`config.mk`:
```
export PLATFORM = ihp-sg13g2
export DESIGN_NAME = perm_lane_tx
export DESIGN_NICKNAME = d
export VERILOG_FILES = /design/src/rtl/perm_lane_tx.sv
export SDC_FILE = /design/constraint.sdc
export NUM_CORES = 2
export LEC_CHECK = 0
export ABC_AREA = 1
export BUFFER_PORTS_ARGS = -buffer_cell sg13g2_buf_2
export CAP_MARGIN = 25
export CELL_PAD_IN_SITES_DETAIL_PLACEMENT = 1
export CELL_PAD_IN_SITES_GLOBAL_PLACEMENT = 1
export CORE_ASPECT_RATIO = 0.7
export CORE_MARGIN = 25
export CORE_UTILIZATION = 55
export CTS_BUF_LIST = sg13g2_buf_4
export DETAILED_ROUTE_END_ITERATION = 8
export MAX_ROUTING_LAYER = Metal4
export PLACE_DENSITY_LB_ADDON = 0.1
export SYNTH_ARGS = -nofsm -noshare
export SYNTH_HDL_FRONTEND = slang
export SYNTH_SLANG_ARGS = --single-unit
```
`constraint.sdc`:
```
create_clock -name clk -period 5.8 [get_ports clk]
set_input_delay 0.87 -clock clk [delete_from_list [all_inputs] [get_ports clk]]
set_output_delay 0.87 -clock clk [all_outputs]
set_load 0.1 [all_outputs]
```
`src/rtl/perm_lane_tx.sv`:
```
// Lane-stream transmitter: buffers 25-lane Keccak blocks from a load port and replays them with firstout on lane 0.
// Define PERM_TX_PINGPONG_EN for two banks (fill one while sending the other); the default build has a single bank.
module perm_lane_tx #(
  parameter int W     = 64,
  parameter int LANES = 25
) (
  input  logic         clk,
  input  logic         rst,
  input  logic         ld_push,
  input  logic [W-1:0] ld_data,
  output logic         ld_stop,
  output logic         pushout,
  output logic         firstout,
  output logic [W-1:0] dout,
  input  logic         stopout,
  output logic         blk_sent,
  output logic         busy
);

`ifdef PERM_TX_PINGPONG_EN
  localparam int NB = 2;
`else
  localparam int NB = 1;
`endif
  localparam int CW = $clog2(LANES);
  localparam logic [CW-1:0] LAST = CW'(LANES - 1);

  typedef enum logic [1:0] {B_EMPTY, B_FILLING, B_FULL, B_SENDING} bank_t;
  typedef enum logic {S_IDLE, S_SEND} state_t;

  function automatic logic nxt_bank(input logic b);
    if (NB > 1) return ~b;
    return 1'b0;
  endfunction

  logic [W-1:0] mem [NB][LANES];

  state_t        state, state_nxt;
  bank_t         bstate [NB];
  bank_t         bstate_nxt [NB];
  logic [CW-1:0] wcnt, wcnt_nxt, rcnt, rcnt_nxt;
  logic          wbank, wbank_nxt, rbank, rbank_nxt;
  logic          pushout_nxt, firstout_nxt, ld_stop_nxt;
  logic [W-1:0]  dout_nxt;
  logic          acc, fill_done, xfer, last_xfer, start, start_bank;
  logic [NB-1:0] avail;

  // Lane buffer: data only, never reset
  always_ff @(posedge clk) begin
    if (acc) mem[wbank][wcnt] <= ld_data;
  end

  always_comb begin
    acc       = ld_push & ~ld_stop;
    fill_done = acc && (wcnt == LAST);
    xfer      = pushout & ~stopout;
    last_xfer = xfer && (rcnt == LAST);

    // A bank completing its fill on this edge counts as FULL so sending starts without a bubble
    avail = '0;
    for (int b = 0; b < NB; b++)
      avail[b] = (bstate[b] == B_FULL) || (fill_done && (wbank == 1'(b)));

    state_nxt    = state;
    rbank_nxt    = rbank;
    rcnt_nxt     = rcnt;
    pushout_nxt  = pushout;
    firstout_nxt = firstout;
    dout_nxt     = dout;
    start        = 1'b0;
    start_bank   = rbank;

    case (state)
      S_IDLE: begin
        if (avail[rbank]) begin
          start      = 1'b1;
          start_bank = rbank;
        end
      end
      S_SEND: begin
        if (last_xfer) begin
          rbank_nxt = nxt_bank(rbank);
          if (avail[nxt_bank(rbank)]) begin
            start      = 1'b1;
            start_bank = nxt_bank(rbank);
          end else begin
            state_nxt    = S_IDLE;
            pushout_nxt  = 1'b0;
            firstout_nxt = 1'b0;
          end
        end else if (xfer) begin
          rcnt_nxt     = rcnt + 1'b1;
          firstout_nxt = 1'b0;
          dout_nxt     = mem[rbank][rcnt + 1'b1];
        end
      end
      default: state_nxt = S_IDLE;
    endcase

    if (start) begin
      state_nxt    = S_SEND;
      rbank_nxt    = start_bank;
      rcnt_nxt     = '0;
      pushout_nxt  = 1'b1;
      firstout_nxt = 1'b1;
      dout_nxt     = mem[start_bank][0];
    end

    for (int b = 0; b < NB; b++) begin
      bstate_nxt[b] = bstate[b];
      if (start && (start_bank == 1'(b)))
        bstate_nxt[b] = B_SENDING;
      else if (last_xfer && (rbank == 1'(b)))
        bstate_nxt[b] = B_EMPTY;
      else if (fill_done && (wbank == 1'(b)))
        bstate_nxt[b] = B_FULL;
      else if (acc && (wbank == 1'(b)))
        bstate_nxt[b] = B_FILLING;
    end

    wcnt_nxt  = wcnt;
    wbank_nxt = wbank;
    if (fill_done) begin
      wcnt_nxt  = '0;
      wbank_nxt = nxt_bank(wbank);
    end else if (acc) begin
      wcnt_nxt = wcnt + 1'b1;
    end

    // Stop loading while the bank to be filled next still holds an unsent block
    ld_stop_nxt = (bstate_nxt[wbank_nxt] == B_FULL) || (bstate_nxt[wbank_nxt] == B_SENDING);
  end

  always_ff @(posedge clk or posedge rst) begin
    if (rst) begin
      state    <= S_IDLE;
      wcnt     <= '0;
      wbank    <= 1'b0;
      rcnt     <= '0;
      rbank    <= 1'b0;
      pushout  <= 1'b0;
      firstout <= 1'b0;
      dout     <= '0;
      ld_stop  <= 1'b0;
      blk_sent <= 1'b0;
      for (int b = 0; b < NB; b++) bstate[b] <= B_EMPTY;
    end else begin
      state    <= state_nxt;
      wcnt     <= wcnt_nxt;
      wbank    <= wbank_nxt;
      rcnt     <= rcnt_nxt;
      rbank    <= rbank_nxt;
      pushout  <= pushout_nxt;
      firstout <= firstout_nxt;
      dout     <= dout_nxt;
      ld_stop  <= ld_stop_nxt;
      blk_sent <= last_xfer;
      for (int b = 0; b < NB; b++) bstate[b] <= bstate_nxt[b];
    end
  end

  always_comb begin
    busy = 1'b0;
    for (int b = 0; b < NB; b++)
      if (bstate[b] != B_EMPTY) busy = 1'b1;
  end

endmodule

```
# Word-level counts from Yosys, hierarchy flattened
# Memory sizes are Yosys's and may differ from the RTL's.
# Index checks and enable logic that the tools add are counted.
# totals
reg_bits	83
latch_bits	0
ram_bits	1600
romBits	0
out_inout_bits	69
memories	1
# mem_list
memory	depth	width	rd	rd_clocked_by_memory_dff	write_ports	line	rtl
mem	1	1600	2	0	1	36	logic [W-1:0] mem [NB][LANES];
# classes
n_addsub	2
mul	0
n_div	0
magnitude_cmp	5
eq_ne	8
shift	0
muxes	46
bitwise_logic	10
reduce_logical	19
# op_table
cell	n
1600-bit two-way mux	1
64-bit two-way mux	7
64-bit binary-select mux with 5-bit select	1
64-bit demux with 5-bit select	1
5-bit two-way mux	6
1-bit two-way mux	23
6-bit greater-or-equal comparator, second input constant	2
5-bit inverter with 6-bit output	2
5-bit by 1-bit adder with 5-bit output, second input constant	2
5-bit == test, second input constant	2
2-bit two-way mux	5
2-bit nonzero test	5
3-bit AND reduction	3
1-bit logical AND	7
2-bit == test, second input constant	3
6-bit by 1-bit < comparator with 1-bit output, second input constant	1
1-bit inverter	6
1-bit case mux with 2 select lines	2
3-bit != test, second input constant	1
3-bit nonzero test	1
1-bit bitwise AND	2
1-bit logical OR	2
1-bit < comparator, second input constant	2
2-bit by 1-bit != test with 1-bit output, second input constant	1
other kinds (2)	2

# Logic depth before layout (Yosys ltp)
# depth
depth_word	14
mapped_depth	20
ltp_nobuf	12

# Least setup slack after synthesis
# Ideal clock, no wire load.
# synth_timing
path_type	in2reg
from	input port ld_push
to	register dout[29]
setup_ns	0.130
arrival_time_ns	1.890
required_time_ns	5.670
setup_slack_ns	3.780
path_stages	15
n_path_buf	6
cell_sequence	nand2_2 nor3_1 buf_2 nand2_2 nand2_1 nand2_2 buf_4 inv_2 nor2_2 buf_8 buf_16 buf_16 buf_8 a22oi_1 nand3_1
# synth_via
elab_chain_cells	9
# synth_rtl
item	line	rtl
start: declaration	9	input logic ld_push,
1-bit bitwise AND (*)	54	acc = ld_push & ~ld_stop;
1-bit logical AND (*)	55	fill_done = acc && (wcnt == LAST);
1-bit logical AND (*)	62	avail[b] = (bstate[b] == B_FULL) || (fill_done && (wbank == 1'(b)));
1-bit logical OR (*)	62	
1-bit two-way mux, on equally long branches	83, 75	
1-bit two-way mux, on equally long branches	81, 75	
1-bit case mux with 2 select lines (*)	73	case (state)
2-bit by 1-bit != test with 1-bit output (no source line) / 2-bit nonzero test (equally long branches)	n/a	
3-bit AND reduction (no source line)	n/a	
end signal: assignment	155	dout <= dout_nxt;
end: declaration	14	output logic [W-1:0] dout,
# Every way passes the cells marked *; elsewhere a longest branch is shown, timed or not. The select of a mux whose other input is x is not followed.
# A chain may end at the register's enable or synchronous reset.

# Worst setup path in the final report
# layout_timing
from	register rcnt[0]
to	register dout[38]
# layout_via
elab_chain_cells	9
# layout_rtl
item	line	rtl
start: declaration	41	logic [CW-1:0] wcnt, wcnt_nxt, rcnt, rcnt_nxt;
start signal: assignment	151	rcnt <= rcnt_nxt;
5-bit by 1-bit adder with 5-bit output	94	dout_nxt = mem[rbank][rcnt + 1'b1];
5-bit inverter with 6-bit output (not written as such)	94	
64-bit binary-select mux with 5-bit select	94	
64-bit two-way mux (not written as such) (2 in series)	94	
64-bit two-way mux	91	end else if (xfer) begin
64-bit two-way mux	81	if (last_xfer) begin
64-bit two-way mux	73	
64-bit two-way mux	100	if (start) begin
# Several ways; a longest one is shown, not always the timed one. The select of a mux whose other input is x is not followed.

==> reports/results.txt <==
Routed vias: 72115
Gr usage total: 0.216
Synth cell count leaders: nand2_1 (3316), dfrbpq_1 (1681), o21ai_1 (1668)
Synth area leader: dfrbpq_1
Worst hold path class: flop to flop
Clock buffer depth: 4
CTS Hold Bufs: 0
Placed instance area: 159000 µm²
Tap cells: 0
Cell variety after synth: 25
Failing checks: fanout limit
Netlist Area Pre-Place: 145000 µm²
Fin. max-slew vios: 0
HPWL after DPL: 305 mm
Clock insertion delay at the later pin of the skew report: 0.74 ns
Metal2 Wirelength: 201 mm
Crit start category: flop
Endpoints failing setup: 0
Setup bufs post-CTS: 0
Rows: 113
Largest net degree at the start of global routing: 17
CTS clk-pin slew, worst paths: 0.05 ns
Area of the core: 262000 µm²
Run status: complete, but fails checks
Main area contributors after synthesis: dfrbpq_1 (57%), nand2_1 (17%), o21ai_1 (10%)
Pre-CTS setup slack: 2.19 ns
Final worst path period need: 3.32 ns
Drt total wl: 399 mm
Die outline height: 480 µm
Syn Inst Count: 9338
Predominant post-synthesis flop cell: dfrbpq_1
Maximum clock rate: 0.302 GHz
Final WS setup: 2.48 ns
Worst vdd ir: 8070 µV
DR iter-0 viols: 4518
Main combinational cell family by area after synthesis: simple AND/OR/NAND/NOR gates
Chip width: 664 µm
Final Cell Area: 165000 µm²
Required @ worst endpoint: 6.41 ns
Metal4 WL post-DR: 18.9 mm
Routed len/inst: 33.4 µm
Crit path DAT: 3.93 ns
DR vias/cell: 6.04
Ys Warns: 1
MaxCap Viol Count: 0
TritonRoute pass-1 iters: 5
Final-stage net count: 11829
Setup TNS after final layout: 0 ns
GR Overflow Total: 0
Static Leak: 5420 nW
Setup repair after global routing missed its margin: no
First-pass GRT wire length: 587 mm
Area Overhead vs Synth: 13.9%
Max_slew headroom: 0.678
Gpl congestion: 0.628
I/O pin count: 137
Post-synthesis register bit count: 1681
Tcrit/Tclk final: 0.572
CP Class: flop to flop
H-tree Lvls: 6
Simple-gate share of the synthesized area: 0.246
Metal3 wire length: 179 mm
Initial Util: 0.554
Multiplexer area fraction after synthesis: 0
Sink Count: 1681
Share of cells above drive strength 1: 0.0498
Power Density: 248 nW/µm²
CTS tree: built
Top cell type's share of synthesized area: 0.568
Syn Area/Cell: 15.5 µm²
Count of input and output buffers: 136
Worst Max-Slew Pin Slew: 0.808 ns
Compound-Gate Fraction of Synth Area: 0.126
XOR/XNOR Fraction of Synth Area: 0.000400
Worst Skew: 0.0327 ns
Final number of hold-violating endpoints: 0
Register area share after synthesis: 0.568
Number of global-route vias before repair: 74584
CP Max Fanout: 8
Root Buffer: buf_4
DRC: 0
Num CTS Buffers: 357
Crit. End Element: flop
Max-fanout violation count: 1
Initial antenna violation count: 6
Antenna-violating nets left: 0
Count leader, synth: nand2_1
Die Area: 318000 µm²
Antenna diodes: 0
Resized Gates After CTS: 0
==> stage by stage <==
step	total power, mW	hold WS [ns]	utilization	instances
3_5_place_dp	35.2	0.279	0.606	11402
4_1_cts	40.7	0.293	0.631	11940
5_1_grt	42.8	0.216	0.631	11940
2_1_floorplan	30.8	0.266	-	10937
6_report	41.0	0.289	0.631	11940
3_3_place_gp	34.5	0.275	0.606	11402
==> worst paths after layout <==
| path | startpoint | to | slack (ns) | cells after the start |
|---|---|---|---|---|
| max | rcnt[0] | dout[38] | 2.48 | 18 |
| min | mem[0][232] | mem[0][232] | 0.29 | 2 |
| max reg2reg | rcnt[0] | dout[38] | 2.48 | 18 |
| min reg2reg | mem[0][232] | mem[0][232] | 0.29 | 2 |
| max in group asynchronous | rst | dout[30] | 3.85 | 6 |
| min in group asynchronous | rst | dout[5] | 0.80 | 3 |
==> placed cells by master (no fill, tap or decap), types with 264 or more instances in the layout <==
cell type	Yosys	final
dfrbpq_1	1681	1681
o21ai_1	1668	1668
tiehi	1	1600
inv_1	153	264
nor2_1	429	429
nand3_1	535	535
nand2_1	3316	3316
buf_1	328	1161
nor2b_1	273	273
buf_4	66	401
==> final cells by class <==
cell class | instances | area [µm²]
timing repair buffer | 1303 | 9710
inverter | 157 | 862
tie | 1600 | 11600
sequential | 1681 | 82400
clock buffer | 401 | 5820
clock inverter | 137 | 800
fill | 18149 | 96700
multi-input combinational | 6661 | 54000
==> state kept, by name, indices dropped and copies added, names as in the netlist <==
name and cells:
state 1, mem 1600, firstout 1, bstate 2
rbank 1, dout 64, rcnt 5, blk_sent 1
pushout 1, wcnt 5
==> where the power goes <==
group          internal, mW  total [mW]  switching [mW]
Combinational          3.44        11.6            8.19
Clock                  2.62        5.68            3.06
Sequential             21.8        23.7            1.81
==> worst max-delay path: stages, from the launching register on <==
cell      delay (ns)
dfrbpq_1        0.30
buf_1           0.22
inv_1           0.15
nor2_1          0.53
buf_1           0.29
buf_1           0.31
buf_1           0.30
buf_1           0.25
buf_1           0.24
nand2_1         0.09
nand2_1         0.06
nor2_1          0.05
nand2_1         0.04
nand3_1         0.09
nand2_1         0.05
nand2_1         0.07
nand2_1         0.06
nand2_1         0.05
nand2_1         0.04
==> routing by layer <==
metal,vias to the layer above,GRT usage,share of wire
Metal1,35142,-,-
Metal2,34967,0.377,0.50
Metal3,2006,0.255,0.45
Metal4,0,0.00658,0.047
Metal5,-,-,0
==> kinds of logic (layout without fill, tap and decap cells) <==
kind of cell | count (synthesis) | in the layout
and+or+nand+nor | 4668 | 4668
AOI/OAI and AO/OA | 1989 | 1989
DFF | 1681 | 1681
buffers and inverters | 995 | 1998
xor gates and xnor gates | 4 | 4
other | 1 | 1600
Note: power is estimated with default switching activity, not from simulation.
